Note: the PDK is modified. The flow below ran on ASAP7 with modified .lib files, in which the cells' delays, pin capacitances and power were randomly rescaled. The results are therefore not those of the original ASAP7. The other PDK files (.lef, .gds, wire RC) are unchanged.

<file path="config.mk">
export PLATFORM = asap7
export DESIGN_NAME = serial_ripple_subtractor
export DESIGN_NICKNAME = d
export VERILOG_FILES = /design/src/rtl/serial_ripple_subtractor.sv
export SDC_FILE = /design/constraint.sdc
export NUM_CORES = 1
export LEC_CHECK = 0
export BC_NLDM_LIB_FILES = /design/modified/asap7sc7p5t_AO_RVT_FF_nldm_211120.lib /design/modified/asap7sc7p5t_INVBUF_RVT_FF_nldm_220122.lib /design/modified/asap7sc7p5t_OA_RVT_FF_nldm_211120.lib /design/modified/asap7sc7p5t_SIMPLE_RVT_FF_nldm_211120.lib /design/modified/asap7sc7p5t_SEQ_RVT_FF_nldm_220123.lib
export BUFFER_PORTS_ARGS = -buffer_cell BUFx2_ASAP7_75t_R
export CORE_MARGIN = 1.5
export CORE_UTILIZATION = 60
export CORNER = BC
export CTS_BUF_LIST = BUFx8_ASAP7_75t_R
export DETAILED_ROUTE_END_ITERATION = 10
export GPL_TIMING_DRIVEN = 1
export PLACE_DENSITY = 0.87
export SYNTH_ARGS = -nofsm -noshare
export SYNTH_HDL_FRONTEND = slang
export SYNTH_SLANG_ARGS = --single-unit
</file>
<file path="constraint.sdc">
# times in ps, capacitances in fF
create_clock -name clk -period 530 [get_ports clk]
set_input_delay 0 -clock clk [delete_from_list [all_inputs] [get_ports clk]]
set_output_delay 0 -clock clk [all_outputs]
set_load 0.5 [all_outputs]
</file>
<file path="src/rtl/serial_ripple_subtractor.sv">
// serial_ripple_subtractor
//   Bit-serial ripple subtractor computing d = x - y - bin (modulo 2^WIDTH),
//   one full-subtractor bit per clock, LSB first. One operation in flight.
//
// Ports
//   clk        rising-edge clock
//   rst_n      synchronous reset, active low
//   in_valid   x/y/bin valid             in_ready   operands can be accepted (IDLE only)
//   x          minuend                   y          subtrahend
//   bin        borrow in
//   out_valid  result valid (DONE)       out_ready  consumer takes result
//   d          difference                bout       borrow out (unsigned x < y + bin)
//   ovf        signed overflow           busy       high in RUN or DONE
module serial_ripple_subtractor #(
  parameter int WIDTH = 4
) (
  input  logic             clk,
  input  logic             rst_n,
  input  logic             in_valid,
  output logic             in_ready,
  input  logic [WIDTH-1:0] x,
  input  logic [WIDTH-1:0] y,
  input  logic             bin,
  output logic             out_valid,
  input  logic             out_ready,
  output logic [WIDTH-1:0] d,
  output logic             bout,
  output logic             ovf,
  output logic             busy
);

  localparam int CNT_W = (WIDTH > 2) ? $clog2(WIDTH) : 1;
  localparam logic [CNT_W-1:0] LAST_BIT = CNT_W'(WIDTH - 1);

  localparam logic [1:0] IDLE = 2'd0;
  localparam logic [1:0] RUN  = 2'd1;
  localparam logic [1:0] DONE = 2'd2;

  logic [1:0]       state;
  logic [CNT_W-1:0] cnt;
  logic [WIDTH-1:0] x_sh;
  logic [WIDTH-1:0] y_sh;
  logic [WIDTH-1:0] d_sh;
  logic             b;

  logic             accept;
  logic             d_bit;
  logic             b_nxt;

  function automatic logic sub_diff(input logic xi, input logic yi, input logic bi);
    return xi ^ yi ^ bi;
  endfunction

  function automatic logic sub_borrow(input logic xi, input logic yi, input logic bi);
    return (~xi & yi) | (~(xi ^ yi) & bi);
  endfunction

  assign accept    = (state == IDLE) && in_valid;
  assign in_ready  = (state == IDLE);
  assign out_valid = (state == DONE);
  assign busy      = (state != IDLE);

  // Current bit: the shift registers always present bit 'cnt' at position 0.
  assign d_bit = sub_diff(x_sh[0], y_sh[0], b);
  assign b_nxt = sub_borrow(x_sh[0], y_sh[0], b);

  // Datapath shift registers: loaded only on acceptance, so inputs outside
  // a valid handshake never reach state.
  always_ff @(posedge clk) begin
    if (accept) begin
      x_sh <= x;
      y_sh <= y;
      b    <= bin;
    end else if (state == RUN) begin
      x_sh <= x_sh >> 1;
      y_sh <= y_sh >> 1;
      d_sh <= {d_bit, d_sh[WIDTH-1:1]};
      b    <= b_nxt;
    end
  end

  // Control and result registers.
  always_ff @(posedge clk) begin
    if (!rst_n) begin
      state <= IDLE;
      cnt   <= '0;
      d     <= '0;
      bout  <= 1'b0;
      ovf   <= 1'b0;
    end else begin
      case (state)
        IDLE: begin
          if (in_valid) begin
            cnt   <= '0;
            state <= RUN;
          end
        end
        RUN: begin
          cnt <= cnt + CNT_W'(1);
          if (cnt == LAST_BIT) begin
            // On the last bit x_sh[0]/y_sh[0] hold the original operand MSBs.
            d     <= {d_bit, d_sh[WIDTH-1:1]};
            bout  <= b_nxt;
            ovf   <= (x_sh[0] ^ y_sh[0]) & (d_bit ^ x_sh[0]);
            state <= DONE;
          end
        end
        DONE: begin
          if (out_ready) state <= IDLE;
        end
        default: state <= IDLE;
      endcase
    end
  end

endmodule

</file>
<file path="asap7_excerpts/config.mk">
# Some lines of asap7/config.mk
# The design's config.mk overrides what is set with ?=.
export DONT_USE_CELLS          = *x1p*_ASAP7* *xp*_ASAP7*
export DONT_USE_CELLS          += SDF* ICG*
export PLACE_DENSITY ?= 0.60
export MIN_ROUTING_LAYER       ?= M2
export MIN_CLK_ROUTING_LAYER   ?= M4
export MAX_ROUTING_LAYER       ?= M7
</file>
<file path="asap7_excerpts/tech.lef">
# Some lines of asap7/lef/asap7_tech_1x_201209.lef
LAYER M2
  TYPE ROUTING ;
  DIRECTION HORIZONTAL ;
  WIDTH 0.018 ;
  PITCH 0.045 0.036 ;
END M2
LAYER M3
  TYPE ROUTING ;
  DIRECTION VERTICAL ;
  PITCH 0.036 ;
  WIDTH 0.018 ;
END M3
LAYER M4
  TYPE ROUTING ;
  DIRECTION HORIZONTAL ;
  PITCH 0.048 ;
  WIDTH 0.024 ;
END M4
LAYER M5
  TYPE ROUTING ;
  DIRECTION VERTICAL ;
  PITCH 0.048 ;
  WIDTH 0.024 ;
END M5
LAYER M6
  TYPE ROUTING ;
  DIRECTION HORIZONTAL ;
  PITCH 0.064 ;
  WIDTH 0.032 ;
END M6
LAYER M7
  TYPE ROUTING ;
  DIRECTION VERTICAL ;
  PITCH 0.064 ;
  WIDTH 0.032 ;
  TYPE ROUTING ;
  DIRECTION VERTICAL ;
END M7
# Some lines of asap7/lef/asap7sc7p5t_28_R_1x_220121a.lef
SITE asap7sc7p5t
  CLASS CORE ;
  SIZE 0.054 BY 0.270 ;
END asap7sc7p5t
</file>
<file path="asap7_excerpts/setRC.tcl">
# Some lines of asap7/setRC.tcl
# kohm/um and fF/um, for estimates until the routed wires are extracted.
set_layer_rc -layer M2 -resistance 4.62311E-02 -capacitance 1.84542E-01
set_layer_rc -layer M3 -resistance 3.63251E-02 -capacitance 1.53955E-01
set_layer_rc -layer M4 -resistance 2.03083E-02 -capacitance 1.89434E-01
set_layer_rc -layer M5 -resistance 1.93005E-02 -capacitance 1.71593E-01
set_layer_rc -layer M6 -resistance 1.18619E-02 -capacitance 1.76146E-01
set_layer_rc -layer M7 -resistance 1.25311E-02 -capacitance 1.47030E-01
set_wire_rc -signal -resistance 3.23151E-02 -capacitance 1.73323E-01
set_wire_rc -clock -resistance 5.13971E-02 -capacitance 1.44549E-01
</file>
<file path="asap7_excerpts/modified/cells.lib">
/* modified .lib: these are not the original PDK's values */
/* An excerpt, not the whole library; the values are the modified ones that the flow read. It holds,
   for a selection of cell families, the type with the most total area after synthesis (run 1). Some
   cells of the worst setup path after layout (run 1) are included. Delay tables are given for some
   arcs of that path, cut to the rows and columns near its slews and loads. Of an arc's conditions,
   only those that set its delay on the path are kept. Further tables are examples, with their first
   few index points only. Units and nominal conditions, the same in each file, are given once.
   Everything else is left out. */
/* /design/modified/asap7sc7p5t_AO_RVT_FF_nldm_211120.lib (modified) */
library (asap7sc7p5t_AO_RVT_FF_nldm_211120) {
  delay_model : table_lookup;
  capacitive_load_unit (1,ff);
  leakage_power_unit : "1pW";
  time_unit : "1ps";
  voltage_unit : "1V";
  nom_voltage : 0.77;
  lu_table_template (delay_template_7x7_x1) {
    variable_1 : input_net_transition;
    variable_2 : total_output_net_capacitance;
  }
  power_lut_template (power_template_7x7_x1) {
    variable_1 : input_transition_time;
    variable_2 : total_output_net_capacitance;
  }
  cell (AO21x1_ASAP7_75t_R) {
    area : 0.08748;
    leakage_power () {
      value : 159.109;
    }
    pin (Y) {
      direction : output;
      function : "(A1 * A2) + (B)";
      timing () {
        related_pin : "A1";
        timing_sense : positive_unate;
        timing_type : combinational;
        cell_rise (delay_template_7x7_x1) {
          index_1 ("5, 10");
          index_2 ("0.72, 1.44");
          values ( \
            "9.96746, 11.8062", \
            "10.6772, 12.519" \
          );
        }
      }
      internal_power () {
        related_pin : "B";
        when : "(!A1 * !A2)";
        rise_power (power_template_7x7_x1) {
          index_1 ("5, 10, 20");
          index_2 ("0.72, 1.44");
          values ( \
            "0.146984, 0.153899", \
            "0.139927, 0.145617", \
            "0.135794, 0.140952" \
          );
        }
      }
    }
    pin (A1) {
      direction : input;
      capacitance : 0.601408;
    }
    pin (A2) {
      direction : input;
      capacitance : 0.615148;
    }
    pin (B) {
      direction : input;
      capacitance : 0.615429;
    }
  }
}
/* /design/modified/asap7sc7p5t_INVBUF_RVT_FF_nldm_220122.lib (modified) */
library (asap7sc7p5t_INVBUF_RVT_FF_nldm_211120) {
  lu_table_template (delay_template_7x7_x1) {
    variable_1 : input_net_transition;
    variable_2 : total_output_net_capacitance;
  }
  power_lut_template (power_template_7x7_x1) {
    variable_1 : input_transition_time;
    variable_2 : total_output_net_capacitance;
  }
  cell (BUFx6f_ASAP7_75t_R) {
    area : 0.1458;
    leakage_power () {
      value : 448.8;
    }
    pin (Y) {
      direction : output;
      function : "A";
      timing () {
        related_pin : "A";
        timing_sense : positive_unate;
        timing_type : combinational;
        cell_rise (delay_template_7x7_x1) {
          index_1 ("5, 10");
          index_2 ("2.88, 5.76");
          values ( \
            "11.7386, 13.5222", \
            "13.393, 15.1676" \
          );
        }
      }
    }
    pin (A) {
      direction : input;
      capacitance : 1.53313;
    }
  }
  cell (INVx1_ASAP7_75t_R) {
    area : 0.04374;
    leakage_power () {
      value : 38.161;
    }
    pin (Y) {
      direction : output;
      function : "!A";
      timing () {
        related_pin : "A";
        timing_sense : negative_unate;
        timing_type : combinational;
        cell_fall (delay_template_7x7_x1) {
          index_1 ("5, 10, 20");
          index_2 ("2.88, 5.76");
          values ( \
            "11.4806, 19.3511", \
            "13.4162, 21.21", \
            "16.9435, 25.0741" \
          );
        }
      }
      internal_power () {
        related_pin : "A";
        rise_power (power_template_7x7_x1) {
          index_1 ("5, 10, 20");
          index_2 ("0.72, 1.44");
          values ( \
            "0.204509, 0.210626", \
            "0.196907, 0.200589", \
            "0.199563, 0.201001" \
          );
        }
      }
    }
    pin (A) {
      direction : input;
      capacitance : 0.909342;
    }
  }
}
/* /design/modified/asap7sc7p5t_OA_RVT_FF_nldm_211120.lib (modified) */
library (asap7sc7p5t_OA_RVT_FF_nldm_211120) {
  lu_table_template (delay_template_7x7_x1) {
    variable_1 : input_net_transition;
    variable_2 : total_output_net_capacitance;
  }
  cell (OA211x2_ASAP7_75t_R) {
    area : 0.11664;
    leakage_power () {
      value : 186.779;
    }
    pin (Y) {
      direction : output;
      function : "(A1 * B * C) + (A2 * B * C)";
      timing () {
        related_pin : "B";
        timing_sense : positive_unate;
        timing_type : combinational;
        when : "(A1 * A2 * C)";
        cell_fall (delay_template_7x7_x1) {
          index_1 ("5, 10, 20, 40");
          index_2 ("1.44, 2.88");
          values ( \
            "36.055, 40.1142", \
            "38.2878, 42.3424", \
            "42.6979, 46.7583", \
            "52.5116, 56.5265" \
          );
        }
      }
    }
    pin (A1) {
      direction : input;
      capacitance : 0.551989;
    }
    pin (A2) {
      direction : input;
      capacitance : 0.581827;
    }
    pin (B) {
      direction : input;
      capacitance : 0.445757;
    }
    pin (C) {
      direction : input;
      capacitance : 0.456206;
    }
  }
}
/* /design/modified/asap7sc7p5t_SIMPLE_RVT_FF_nldm_211120.lib (modified) */
library (asap7sc7p5t_SIMPLE_RVT_FF_nldm_250407) {
  lu_table_template (delay_template_7x7) {
    variable_1 : input_net_transition;
    variable_2 : total_output_net_capacitance;
  }
  cell (AND3x1_ASAP7_75t_R) {
    area : 0.08748;
    cell_leakage_power : 70.9305;
    leakage_power () {
      value : 70.9305;
    }
    pin (Y) {
      direction : output;
      function : "(A * B * C)";
      timing () {
        related_pin : "A";
        timing_sense : positive_unate;
        timing_type : combinational;
        cell_rise (delay_template_7x7) {
          index_1 ("5, 10, 20");
          index_2 ("0.72, 1.44, 2.88");
          values ( \
            "14.7516, 17.1492, 21.2431", \
            "15.9277, 18.3119, 22.3994", \
            "18.2589, 20.6556, 24.756" \
          );
        }
      }
    }
    pin (A) {
      direction : input;
      capacitance : 0.881985;
    }
    pin (B) {
      direction : input;
      capacitance : 0.826803;
    }
    pin (C) {
      direction : input;
      capacitance : 0.871313;
    }
  }
  cell (FAx1_ASAP7_75t_R) {
    area : 0.20412;
    cell_leakage_power : 253.048;
    leakage_power () {
      value : 253.048;
    }
    pin (CON) {
      direction : output;
      function : "(!A * !B) + (!A * !CI) + (!B * !CI)";
      timing () {
        related_pin : "CI";
        timing_sense : negative_unate;
        timing_type : combinational;
        when : "(!A * B)";
        cell_rise (delay_template_7x7) {
          index_1 ("10, 20, 40, 80");
          index_2 ("2.88, 5.76");
          values ( \
            "34.0987, 53.4265", \
            "38.0617, 57.4601", \
            "46.2531, 65.6605", \
            "60.0104, 82.2895" \
          );
        }
      }
    }
    pin (SN) {
      direction : output;
      function : "(A * B * !CI) + (A * !B * CI) + (!A * B * CI) + (!A * !B * !CI)";
    }
    pin (A) {
      direction : input;
      capacitance : 2.06371;
    }
    pin (B) {
      direction : input;
      capacitance : 2.2644;
    }
    pin (CI) {
      direction : input;
      capacitance : 1.6678;
    }
  }
  cell (NAND2x1_ASAP7_75t_R) {
    area : 0.08748;
    cell_leakage_power : 116.836;
    leakage_power () {
      value : 116.836;
    }
    pin (Y) {
      direction : output;
      function : "(!A) + (!B)";
      timing () {
        related_pin : "A";
        timing_sense : negative_unate;
        timing_type : combinational;
        cell_rise (delay_template_7x7) {
          index_1 ("5, 10, 20");
          index_2 ("0.72, 1.44");
          values ( \
            "6.9019, 8.68391", \
            "8.36064, 10.1533", \
            "10.9419, 13.0749" \
          );
        }
      }
    }
    pin (A) {
      direction : input;
      capacitance : 1.49978;
    }
    pin (B) {
      direction : input;
      capacitance : 1.50196;
    }
  }
  cell (NOR2x1_ASAP7_75t_R) {
    area : 0.08748;
    cell_leakage_power : 43.5793;
    leakage_power () {
      value : 43.5793;
    }
    pin (Y) {
      direction : output;
      function : "(!A * !B)";
      timing () {
        related_pin : "A";
        timing_sense : negative_unate;
        timing_type : combinational;
        cell_rise (delay_template_7x7) {
          index_1 ("5, 10");
          index_2 ("0.72, 1.44");
          values ( \
            "9.47291, 12.1103", \
            "11.1745, 13.896" \
          );
        }
      }
    }
    pin (A) {
      direction : input;
      capacitance : 1.44896;
    }
    pin (B) {
      direction : input;
      capacitance : 1.46857;
    }
  }
  cell (OR3x1_ASAP7_75t_R) {
    area : 0.08748;
    cell_leakage_power : 108.482;
    leakage_power () {
      value : 108.482;
    }
    pin (Y) {
      direction : output;
      function : "(A) + (B) + (C)";
    }
    pin (A) {
      direction : input;
      capacitance : 0.614473;
    }
    pin (B) {
      direction : input;
      capacitance : 0.576396;
    }
    pin (C) {
      direction : input;
      capacitance : 0.607492;
    }
  }
  cell (OR4x1_ASAP7_75t_R) {
    area : 0.10206;
    pin (Y) {
      direction : output;
      function : "(A) + (B) + (C) + (D)";
      timing () {
        related_pin : "B";
        timing_sense : positive_unate;
        timing_type : combinational;
        cell_fall (delay_template_7x7) {
          index_1 ("20, 40, 80");
          index_2 ("0.72, 1.44");
          values ( \
            "29.2406, 32.367", \
            "33.4369, 36.685", \
            "40.0633, 43.3773" \
          );
        }
      }
    }
    pin (A) {
      direction : input;
      capacitance : 0.617514;
    }
    pin (B) {
      direction : input;
      capacitance : 0.576826;
    }
    pin (C) {
      direction : input;
      capacitance : 0.575594;
    }
    pin (D) {
      direction : input;
      capacitance : 0.592616;
    }
  }
}
/* /design/modified/asap7sc7p5t_SEQ_RVT_FF_nldm_220123.lib (modified) */
library (asap7sc7p5t_SEQ_RVT_FF_nldm_220123) {
  lu_table_template (delay_template_7x7) {
    variable_1 : input_net_transition;
    variable_2 : total_output_net_capacitance;
  }
  power_lut_template (passive_power_template_7x1) {
    variable_1 : input_transition_time;
  }
  cell (DFFHQNx1_ASAP7_75t_R) {
    area : 0.2916;
    leakage_power () {
      value : 215.498;
    }
    pin (QN) {
      direction : output;
      function : "IQN";
      timing () {
        related_pin : "CLK";
        timing_sense : non_unate;
        timing_type : rising_edge;
        cell_rise (delay_template_7x7) {
          index_1 ("10, 20");
          index_2 ("1.44, 2.88");
          values ( \
            "28.5783, 32.6134", \
            "30.5065, 34.5363" \
          );
        }
      }
    }
    pin (CLK) {
      direction : input;
      capacitance : 0.647292;
      internal_power () {
        when : "(!D * !QN)";
        fall_power (passive_power_template_7x1) {
          index_1 ("5, 10, 20");
          values ( \
            "1.1752, 1.16571, 1.15727" \
          );
        }
      }
    }
    pin (D) {
      direction : input;
      capacitance : 0.770474;
    }
    ff (IQN,IQNN) {
      clocked_on : "CLK";
      next_state : "!D";
    }
  }
}
</file>
(results with the modified .lib)
# --- Cells and area after synthesis (run 1), for the excerpt's cell types ---
synth_cell_usage:
  columns: ["cell", "n", "area_um2"]
  rows:
  - ["DFFHQNx1", 22, 6.415]
  - ["INVx1", 24, 1.050]
  - ["AO21x1", 10, 0.875]
  - ["OA211x2", 7, 0.816]
  - ["AND3x1", 6, 0.525]
  - ["NAND2x1", 6, 0.525]
  - ["OR3x1", 6, 0.525]
  - ["BUFx6f", 2, 0.292]
  - ["FAx1", 1, 0.204]
  - ["OR4x1", 2, 0.204]
  - ["NOR2x1", 2, 0.175]
  - ["types not in the excerpt (8)", 22, 2.333]
  - ["all cells", 110, 13.938]

# --- Worst setup path after layout (run 1), arc by arc ---
# Extracted parasitics: loads include the wires, and delays are computed at the effective capacitance, not at the whole load.
layout_launch:
  path_kind: "reg2reg"
  launch_clock_arrival_ps: 36.2
layout_path_arcs:
  columns: ["cell", "pins", "edge_in_out", "wire_delay_in_ps", "input_transition_ps", "fanout", "load_fF", "arc_delay_ps"]
  rows:
  - ["DFFHQNx1", "CLK->QN", "rise->rise", 0.0, 13.3, 2, 1.83, 30.2]
  - ["INVx1", "A->Y", "rise->fall", 0.2, 14.7, 3, 3.09, 15.6]
  - ["FAx1", "CI->CON", "fall->rise", 0.2, 22.0, 2, 3.21, 41.0]
  - ["FAx1", "CON->SN", "rise->fall", 0.0, 66.9, 2, 1.61, 28.2]
  - ["OR4x1", "B->Y", "fall->fall", 0.2, 46.6, 1, 0.63, 34.1]
  - ["OA211x2", "B->Y", "fall->fall", 0.1, 10.9, 1, 0.94, 37.3]
layout_path_end:
  arrival_time_ps: 223.4
  t_required_ps: 565.8
  path_slack_ps: 342.5

(results with the modified .lib)
==> results of run 1 <==
==> registers in the layout, indices dropped and copies added (netlist names) <==
register and cells:
b 1, bout 1, cnt 2, d 4
d_sh 3, ovf 1, state 2, x_sh 4
y_sh 4
==> path summary, 6_finish.rpt <==
path,to,cells past startpoint
max reg2reg,d[3]$_SDFFE_PN0P_,4
max,d[3]$_SDFFE_PN0P_,4
min reg2reg,y_sh[1]$_DFFE_PP_,2
min,state[0]$_SDFFE_PN0P_,3
==> power groups by stage <==
stage          clock network, mW  logic [mW]  registers [mW]
4_1_cts                   0.0709      0.0480           0.134
3_5_place_dp                   0      0.0426           0.137
3_3_place_gp                   0      0.0421           0.137
6_report                  0.0709      0.0487           0.134
2_1_floorplan                  0      0.0388           0.135
5_1_grt                   0.0726      0.0503           0.134
==> logic make-up after synthesis <==
group           Yosys count
buf+inv                  30
flops                    22
compound gates           28
fa+ha+maj                 1
simple gates             29
==> cells in the final DEF (no fill, tap or decap), types with 2 or more instances in the layout <==
cell type	n
DFFHQNx1	22
BUFx8	3
INVx1	24
BUFx2	40
AO32x1	6
OR3x1	6
OA211x2	7
NOR2x1	2
AND2x2	5
OR4x1	2
OA21x2	4
AND3x1	6
NAND2x1	6
AO21x1	10
==> critical path, cell delays in order, from the launching register on <==
cell      delay (ps)
DFFHQNx1          30
INVx1             16
FAx1              69
OR4x1             34
OA211x2           37
==> layout make-up <==
type / instances / area share [%]
Clock buffer: 3 / 2.94
Sequential cell: 22 / 35.9
Inverter: 25 / 6.69
Tap cell: 34 / 5.55
Timing Repair Buffer: 40 / 16.3
Multi-Input combinational cell: 58 / 32.6
==> per-stage QoR <==
step           setup slack [ps]  instance area [um2]  power (mW)
6_report                    342                 17.9       0.253
4_1_cts                     343                 17.9       0.252
3_3_place_gp                347                 16.0       0.179
5_1_grt                     338                 17.9       0.257
3_5_place_dp                340                 16.0       0.179
2_1_floorplan               350                 13.9       0.174
==> metal layers <==
| layer | global-route usage [%] | routed length [um] | up-vias |
|---|---|---|---|
| M1 | - | - | 442 |
| M2 | 11.9 | 99 | 567 |
| M3 | 13.2 | 142 | 69 |
| M4 | 2.68 | 27 | 18 |
| M5 | 2.38 | 12 | 0 |
| M6 | 0 | 0 | 0 |
| M7 | 0 | 0 | - |
==> reports/summary.txt, run 1 <==
Synth cell types - 19
Antenna diodes - 0
Cell row count - 17
Most numerous cell in the Yosys netlist - INVx1
Critical path origin - y_sh[0]$_DFFE_PP_
Main synth FF type - DFFHQNx1
Post-route insts no fill - 182
Vias in the first global route - 1045
# port buffers - 21
Yosys top cell area share - 46.0%
MaxCap Viol Count - 0
TritonCTS buffer count - 3
Die width - 7.82 um
Adder-Cell Fraction of Synth Area - 1.46%
Share of cells above drive strength 1 - 41.2%
Worst Path Required - 566 ps
Post-route DRC - 0
R2R setup slack - 342 ps
First-pass GRT wire length - 474 um
Slew Viols, Final - 0
Max transition margin - 77.8%
Worst endpoint data arrival time - 223 ps
Die span in y - 7.82 um
Root buffer cell - BUFx8
Switching pwr - 0.0500 mW
Yosys Warn Count - 1
Clock Latency Late Sink - 37 ps
Final Util - 81.0%
GRT Total Usage - 6.21%
P per Cell Area - 14200 nW/um2
Sinks on Clock Net - 22
# hold bufs at CTS - 19
CP Launch Type - flop
Final Skew - 1.65 ps
Avg Cell Area, Syn - 0.127 um2
Total Wirelength - 282 um
Post-synthesis xor/xnor area fraction - 0%
Cell taking the most area after synthesis - DFFHQNx1
Pin count of the biggest net entering global routing - 14
Core area - 22.1 um2
Seq/Total Area, Yosys - 46.0%
VDD IR max - 5.28 mV
H-tree depth - 1
Cell Area, Synth - 13.9 um2
Top Ports - 22
Crit path kind - flop to flop
Switching share of power - 19.7%
Vias - 1096
Largest family of logic cells by synthesized area - compound AO/OA/AOI/OAI gates
Critical R2R Launch - y_sh[0]$_DFFE_PP_
P&R area growth vs syn - 28.1%
Initial DRC Count - 17
WHS - 1.25 ps
Crit. End Element - flop
Final min period - 188 ps
Cell count after synthesis - 110
Status - finished, final reports clean
Lkg Pwr - 16.5 nW
Fmax achieved - 5.33 GHz
Hold Crit Start - rst_n
Wire per inst - 1.55 um
Dpl hpwl - 181 um
FF/Latch Area - 6.42 um2
Final Net Count - 164
Post-synthesis compound-gate area fraction - 21.1%
Setup bufs post-CTS - 0
Simple-gate share of the synthesized area - 19.1%
Setup TNS Final - 0 ps
Sequential share of power - 52.8%
Multi-input logic area - 5.82 um2
Die area - 61.1 um2
Clock Tree Buf Depth - 2
RD Place Congestion - 0.496
Final period utilization - 35.4%
Clock power frac - 28.0%
Synth async-reset ratio - 0%
Commonest cells post-synth - 24 x INVx1, 22 x DFFHQNx1, 10 x AO21x1
Vias per cell - 6.02
Worst min path class - input port to flop
Part of the power in combinational logic - 19.2%
First-pass detailed-route iteration total - 2
CTS tree - built
RSZ-0062 raised after global routing - false
Synth Net Count - 124
Number of fill cells in the layout - 104
Worst Path Max Fanout - 3
Clk pin slew, worst setup/hold paths - 14 ps
Remaining Overflow, GRT - 0
Synth area leaders - DFFHQNx1 46%, INVx1 7.5%, AO21x1 6.3%
Placed cells - 160
P_int - 0.203 mW
Post-route ant nets - 0
Initial Util - 63.2%
Final Hold Vio Count - 0
Final setup violation count - 0
Post-CTS sizing - 0
Worst-Margin Slew - 71.1 ps
Flops & latches, synth - 22
Power figures use the tool's default switching activity.
==> run 2, diff against run 1 <==
--- a/config.mk
+++ b/config.mk
@@ -5,15 +5,16 @@
 export SDC_FILE = /design/constraint.sdc
 export NUM_CORES = 1
 export LEC_CHECK = 0
+export ABC_AREA = 1
 export BC_NLDM_LIB_FILES = /design/modified/asap7sc7p5t_AO_RVT_FF_nldm_211120.lib /design/modified/asap7sc7p5t_INVBUF_RVT_FF_nldm_220122.lib /design/modified/asap7sc7p5t_OA_RVT_FF_nldm_211120.lib /design/modified/asap7sc7p5t_SIMPLE_RVT_FF_nldm_211120.lib /design/modified/asap7sc7p5t_SEQ_RVT_FF_nldm_220123.lib
 export BUFFER_PORTS_ARGS = -buffer_cell BUFx2_ASAP7_75t_R
 export CORE_MARGIN = 1.5
-export CORE_UTILIZATION = 60
+export CORE_UTILIZATION = 57
 export CORNER = BC
 export CTS_BUF_LIST = BUFx8_ASAP7_75t_R
 export DETAILED_ROUTE_END_ITERATION = 10
 export GPL_TIMING_DRIVEN = 1
-export PLACE_DENSITY = 0.87
+export PLACE_DENSITY = 0.82
 export SYNTH_ARGS = -nofsm -noshare
 export SYNTH_HDL_FRONTEND = slang
 export SYNTH_SLANG_ARGS = --single-unit
==> constraint.sdc (replaced) <==
# times in ps, capacitances in fF
create_clock -name clk -period 175 [get_ports clk]
set_input_delay 0 -clock clk [delete_from_list [all_inputs] [get_ports clk]]
set_output_delay 0 -clock clk [all_outputs]
set_load 0.5 [all_outputs]
(results with the modified .lib)
==> run 2 against run 1 <==
  * Final cell count grew 12%
  * Sequential share of layout area down 4.0 points
  * Sequential cell count unchanged
  * Via count increased by 2.5%
  * Synthesized cell count up 9.1%
  * Non-clock buffer count rose by 8
  * Combinational power rose to 3.3 times the previous value
  * Worst setup slack got worse by 330 ps
  * Final area grew 13%
  * Clock skew up 0.37 ps
  * Fmax rose by 19%
  * Largest cell class is now multi-input gates
==> reports/summary.txt, run 2 <==
Status - finished, final reports clean
Worst Path Max Fanout - 2 (-1)
Area of placed instances - 17.6 um2 (+10%)
Vias in the first global route - 1161 (+11%)
Worst endpoint data arrival time - 193 ps (-30 ps)
Number of fill cells in the layout - 111 (+6.7%)
Avg Cell Area, Syn - 0.130 um2 (+3.0%)
Placed cells - 175 (+9.4%)
Crit-path cells - INVx1, FAx1, NAND3x1, AOI21x1
Core area - 25.2 um2 (+14%)
First-pass GRT wire length - 488 um (+3.0%)
Final instance area - 20.1 um2 (+13%)
Worst min path class - input port to flop
Cell taking the most area after synthesis - DFFHQNx1
Hold Crit Endpoint - y_sh[2]$_DFFE_PP_
Fmax achieved - 6.33 GHz (+19%)
Commonest non-fill, non-tap cell in the layout - BUFx2
Die area - 67.9 um2 (+11%)
H-tree depth - 1 (unchanged)
Crit. End Element - flop
Vias per cell - 5.50 (-8.6%)
GRT Total Usage - 5.55% (-0.67 points)
Pwr Total - 0.814 mW (+220%)
Seq/Total Area, Yosys - 41.0% (-5.1 points)
Final Util - 79.9% (-1.1 points)
Sequential share of power - 47.8% (-5.0 points)
Top Ports - 22 (unchanged)
CP Launch Type - flop
Clock Latency Late Sink - 37 ps (about the same)
Clock power frac - 32.7% (+4.7 points)
Reg2reg path depth - 4 (unchanged)
Sinks on Clock Net - 22 (unchanged)
Wire per inst - 1.37 um (-11%)
Synth Net Count - 134 (+8.1%)
Post-CTS sizing - 0 (unchanged)
Setup bufs post-CTS - 0 (unchanged)
# hold bufs at CTS - 25 (+6)
RD Place Congestion - 0.512 (+3.3%)
Largest registers - d: 4 flops, x_sh: 4 flops, y_sh: 4 flops
CTS tree - built
Setup TNS Final - 0 ps (unchanged)
Root buffer cell - BUFx8
Clk pin slew, worst setup/hold paths - 15 ps (about the same)
Synth async-reset ratio - 0% (unchanged)
Biggest cell delay along the critical path - 71 ps (about the same)
Flops & latches, synth - 22 (unchanged)
WHS - 1.31 ps (+0.0593 ps)
Pin count of the biggest net entering global routing - 20 (+6)
Share of cells above drive strength 1 - 35.1% (-6.1 points)
Part of the power in combinational logic - 19.5% (+0.3 points)
Final Skew - 2.03 ps (+0.373 ps)
MaxCap Viol Count - 0 (unchanged)
P per Cell Area - 40500 nW/um2 (+190%)
Switching share of power - 20.6% (+0.82 points)
Remaining Overflow, GRT - 0 (unchanged)
Post-route DRC - 0 (unchanged)
Critical R2R Launch - b$_DFFE_PP_
P_int - 0.647 mW (+220%)
R2R setup slack - 17 ps (-325 ps)
Slew Viols, Final - 0 (unchanged)
Final worst slack - 17.0 ps (-325 ps)
Hold path cells - 5 (+2)
Final Net Count - 183 (+12%)
Hold Crit Start - y[2]
Commonest cells after routing, fill and taps aside - 46 x BUFx2, 23 x INVx1, 22 x DFFHQNx1
Vias - 1123 (+2.5%)
Clock Tree Buf Depth - 2 (unchanged)
Final Hold Vio Count - 0 (unchanged)
P&R area growth vs syn - 28.5%
Synth cell types - 19 (unchanged)
Slowest CP cell - FAx1
Cell count after synthesis - 120 (+9.1%)
First-pass detailed-route iteration total - 2 (unchanged)
RSZ-0062 raised after global routing - false
Cell Area, Synth - 15.7 um2 (+12%)
Place WS - 13.1 ps (-327 ps)
Die span in y - 8.24 um (+5.4%)
Most numerous cell in the Yosys netlist - INVx1
Main synth FF type - DFFHQNx1
Lkg Pwr - 18.8 nW (+14%)
Post-route insts no fill - 204 (+12%)
Antenna diodes - 0 (unchanged)
Commonest cells post-synth - 23 x INVx1, 22 x DFFHQNx1, 20 x NAND2x1
Synth area leaders - DFFHQNx1 41%, NAND2x1 11%, AOI21x1 8.2%
TritonCTS buffer count - 3 (unchanged)
Switching pwr - 0.168 mW (+240%)
Max transition margin - 72.9% (-4.9 points)
Worst Path Required - 210 ps (-356 ps)
Final setup violation count - 0 (unchanged)
Yosys Warn Count - 1 (unchanged)
FF-to-FF End - d[3]$_SDFFE_PN0P_
Final min period - 158 ps (-29.5 ps)
# port buffers - 21 (unchanged)
Die width - 8.24 um (+5.4%)
Total Wirelength - 280 um (-0.71%)
Post-route ant nets - 0 (unchanged)
Initial Util - 62.2% (-1.0 points)
Worst-Margin Slew - 86.9 ps (+15.7 ps)
Crit path kind - flop to flop
Cell row count - 18 (+1)
Final period utilization - 90.3% (+55 points)
Initial DRC Count - 17 (unchanged)
VDD IR max - 18.5 mV (+250%)
Dpl hpwl - 190 um (+5.2%)
Yosys top cell area share - 41.0% (-5.1 points)
==> run 2: changes by cell type after synthesis, sizes merged, moves of 3 or more <==
cell / before / now
AND3: 6 / 3
AO32: 6 / 2
AOI21: 0 / 11
AOI22: 0 / 7
NAND2: 6 / 20
OA21: 4 / 0
OA211: 7 / 0
==> run 2: critical path, delay by kind of cell, from the launching register on <==
family          cells  cell delay (ps)
compound gates      1                7
simple gates        1               26
flops               1               33
buf+inv             1               19
fa+ha+maj           1               71
==> run 2: worst max-delay path by stage <==
stage | startpoint | end | slack (ps) | depth (start not counted)
final | b$_DFFE_PP_ | d[3]$_SDFFE_PN0P_ | 17 | 4
after global routing | y_sh[0]$_DFFE_PP_ | d[3]$_SDFFE_PN0P_ | 10 | 4
after CTS | b$_DFFE_PP_ | d[3]$_SDFFE_PN0P_ | 18 | 4
after detailed placement | b$_DFFE_PP_ | d[3]$_SDFFE_PN0P_ | 13 | 4
after global placement | b$_DFFE_PP_ | d[3]$_SDFFE_PN0P_ | 15 | 4
after floorplan | b$_DFFE_PP_ | d[3]$_SDFFE_PN0P_ | 7 | 4
==> run 2: logic make-up after synthesis <==
logic type                 synth area share, %
AOI/OAI and AO/OA                         23.0
and+or+nand+nor                           22.1
buffers and inverters                     12.7
DFF                                       41.0
adders and majority gates                 1.30
==> run 2: cell type report <==
cell class | count | area (um2) | share of cell area, %
inverters | 25 | 1.17 | 5.80
multi-input cells | 69 | 7.26 | 36.1
clock buffers | 4 | 0.700 | 3.48
well taps | 36 | 1.05 | 5.22
repair buffers | 48 | 3.53 | 17.5
flip-flops and latches | 22 | 6.42 | 31.9
==> run 2: power groups by stage <==
stage | Combinational, mW | Clock [mW] | Sequential (mW)
floorplan | 0.124 | 0 | 0.397
CTS | 0.158 | 0.266 | 0.389
detailed placement | 0.136 | 0 | 0.399
finish | 0.159 | 0.266 | 0.389
global route | 0.165 | 0.272 | 0.390
global placement | 0.134 | 0 | 0.399
==> run 2: per-layer routing <==
layer  up-vias  track usage, %  routed length, um
M7           -               0                  0
M6           0               0                  0
M5           0            2.34                 14
M4          13            2.54                 25
M3          52            12.0                142
M2         581            10.0                 98
M1         477               -                  -
==> run 3, diff against run 2 <==
==> constraint.sdc (replaced) <==
# times in ps, capacitances in fF
create_clock -name clk -period 180 [get_ports clk]
set_input_delay 0 -clock clk [delete_from_list [all_inputs] [get_ports clk]]
set_output_delay 0 -clock clk [all_outputs]
set_load 0.5 [all_outputs]
(results with the modified .lib)
==> run 3 against run 2 <==
  * Utilization fell by 1.0 points
  * Non-clock buffer count fell by 1
  * Final area fell by 1.3%
  * Highest routed layer unchanged
  * Register-to-register slack got worse by 5 ps
==> reports/summary.txt, run 3 (same netlist as run 2, synthesis figures left out) <==
Worst Path Max Fanout - 3 (+1)
Crit. End Element - flop
Die area - 67.9 um2 (unchanged)
Post-CTS sizing - 0 (unchanged)
Vias - 1139 (+1.4%)
# port buffers - 21 (unchanged)
Wire per inst - 1.46 um (+6.4%)
Root buffer cell - BUFx8
Core area - 25.2 um2 (unchanged)
Commonest cells after routing, fill and taps aside - 46 x BUFx2, 23 x INVx1, 22 x DFFHQNx1
Clock Tree Buf Depth - 2 (unchanged)
Lkg Pwr - 18.4 nW (-2.0%)
CP Launch Type - flop
Top Ports - 22 (unchanged)
Vias in the first global route - 1159 (-0.17%)
VDD IR max - 16.8 mV (-9.4%)
Remaining Overflow, GRT - 0 (unchanged)
Share of cells above drive strength 1 - 34.3% (-0.78 points)
Area of placed instances - 17.4 um2 (-0.99%)
Part of the power in combinational logic - 21.2% (+1.7 points)
Crit path kind - flop to flop
Cell row count - 18 (unchanged)
Final Util - 78.8% (-1.0 points)
Final Skew - 1.56 ps (-0.469 ps)
MaxCap Viol Count - 0 (unchanged)
Post-route ant nets - 0 (unchanged)
Setup TNS Final - 0 ps (unchanged)
Sinks on Clock Net - 22 (unchanged)
Sequential share of power - 50.8% (+3.0 points)
Clock Latency Late Sink - 37 ps (about the same)
H-tree depth - 1 (unchanged)
Initial Util - 62.2% (unchanged)
Die span in y - 8.24 um (unchanged)
Final Net Count - 182 (-0.55%)
Largest registers - d: 4 flops, x_sh: 4 flops, y_sh: 4 flops
TritonCTS buffer count - 3 (unchanged)
First-pass GRT wire length - 505 um (+3.5%)
DR WL M3 - 145 um (+2.1%)
Number of fill cells in the layout - 121 (+9.0%)
Vias per cell - 5.64 (+2.4%)
M4 WL - 26 um (+4.0%)
GRT Total Usage - 5.74% (+0.19 points)
Final Hold Vio Count - 0 (unchanged)
Max transition margin - 72.8% (about the same)
Clock power frac - 28.0% (-4.7 points)
Final instance area - 19.9 um2 (-1.3%)
P_int - 0.586 mW (-9.4%)
Final min period - 168 ps (+10.1 ps)
P&R area growth vs syn - 26.8%
Fmax achieved - 5.95 GHz (-6.0%)
First-pass detailed-route iteration total - 3 (+1)
Pin count of the biggest net entering global routing - 20 (unchanged)
Clk pin slew, worst setup/hold paths - 13 ps (about the same)
Final setup violation count - 0 (unchanged)
CTS tree - built
P per Cell Area - 37600 nW/um2 (-7.1%)
Commonest non-fill, non-tap cell in the layout - BUFx2
Worst-Margin Slew - 87.1 ps (+0.220 ps)
Dpl hpwl - 195 um (+2.3%)
Worst min path class - input port to flop
Antenna diodes - 0 (unchanged)
Die width - 8.24 um (unchanged)
Switching share of power - 21.5% (+0.94 points)
Total Wirelength - 295 um (+5.4%)
Worst Path Required - 208 ps (-2 ps)
Initial DRC Count - 14 (-3)
Final period utilization - 93.4% (+3.1 points)
RD Place Congestion - 0.511 (-0.25%)
WL M2 - 103 um (+5.1%)
Switching pwr - 0.161 mW (-4.1%)
Post-route DRC - 0 (unchanged)
Worst endpoint data arrival time - 196 ps (+3 ps)
Status - finished, final reports clean
Slew Viols, Final - 0 (unchanged)
RSZ-0062 raised after global routing - false
run 3: power groups by stage:
stage	clock network [mW]	logic, mW	registers [mW]
after global routing	0.215	0.164	0.380
after detailed placement	0	0.124	0.388
after global placement	0	0.122	0.388
after floorplan	0	0.120	0.386
final	0.209	0.158	0.379
after CTS	0.211	0.146	0.379
run 3: worst max-delay path: stages (launching register included):
cell and delay (ps):
DFFHQNx1 33, INVx1 27, FAx1 61, BUFx3 23, NAND3x1 8, AOI21x1 8
run 3: through the flow:
step	std cells	hold slack [ps]	setup WS (ps)	total power, mW
after floorplan	120	1.69	12.5	0.507
after global routing	202	2.94	5.45	0.759
after CTS	201	1.50	2.31	0.736
final	202	2.17	11.9	0.747
after global placement	173	14.9	6.25	0.510
after detailed placement	173	15.2	-0.965	0.513
run 3: layout make-up:
cell class / instances / area (um2) / share of cell area, %
clock buffers: 3 / 0.525 / 2.64
flip-flops and latches: 22 / 6.42 / 32.3
well taps: 36 / 1.05 / 5.29
multi-input cells: 69 / 7.26 / 36.6
inverters: 25 / 1.17 / 5.87
repair buffers: 47 / 3.44 / 17.3
run 3: per-layer routing:
metal / share of wire, % / up-vias / global-route usage, %
M7: 0 / - / 0
M5: 6.8 / 0 / 3.14
M4: 8.8 / 14 / 1.88
M1: - / 474 / -
M6: 0 / 0 / 0
M3: 49 / 61 / 11.9
M2: 35 / 590 / 11.0
run 3: repair_timing:
item                                    4_1_cts  5_1_grt
setup buffers                                 0        1
hold buffers                                 25        0
hold endpoints to repair                     11        0
endpoints found under the setup margin        0        1
run 3: final timing paths:
path / from / endpoint / slack (ps) / cells past startpoint
setup reg to reg: b$_DFFE_PP_ / d[3]$_SDFFE_PN0P_ / 12 / 5
hold reg to reg: d_sh[1]$_DFFE_PP_ / d_sh[1]$_DFFE_PP_ / 27 / 1
hold / removal: y[1] / y_sh[1]$_DFFE_PP_ / 2 / 5
setup / recovery: b$_DFFE_PP_ / d[3]$_SDFFE_PN0P_ / 12 / 5
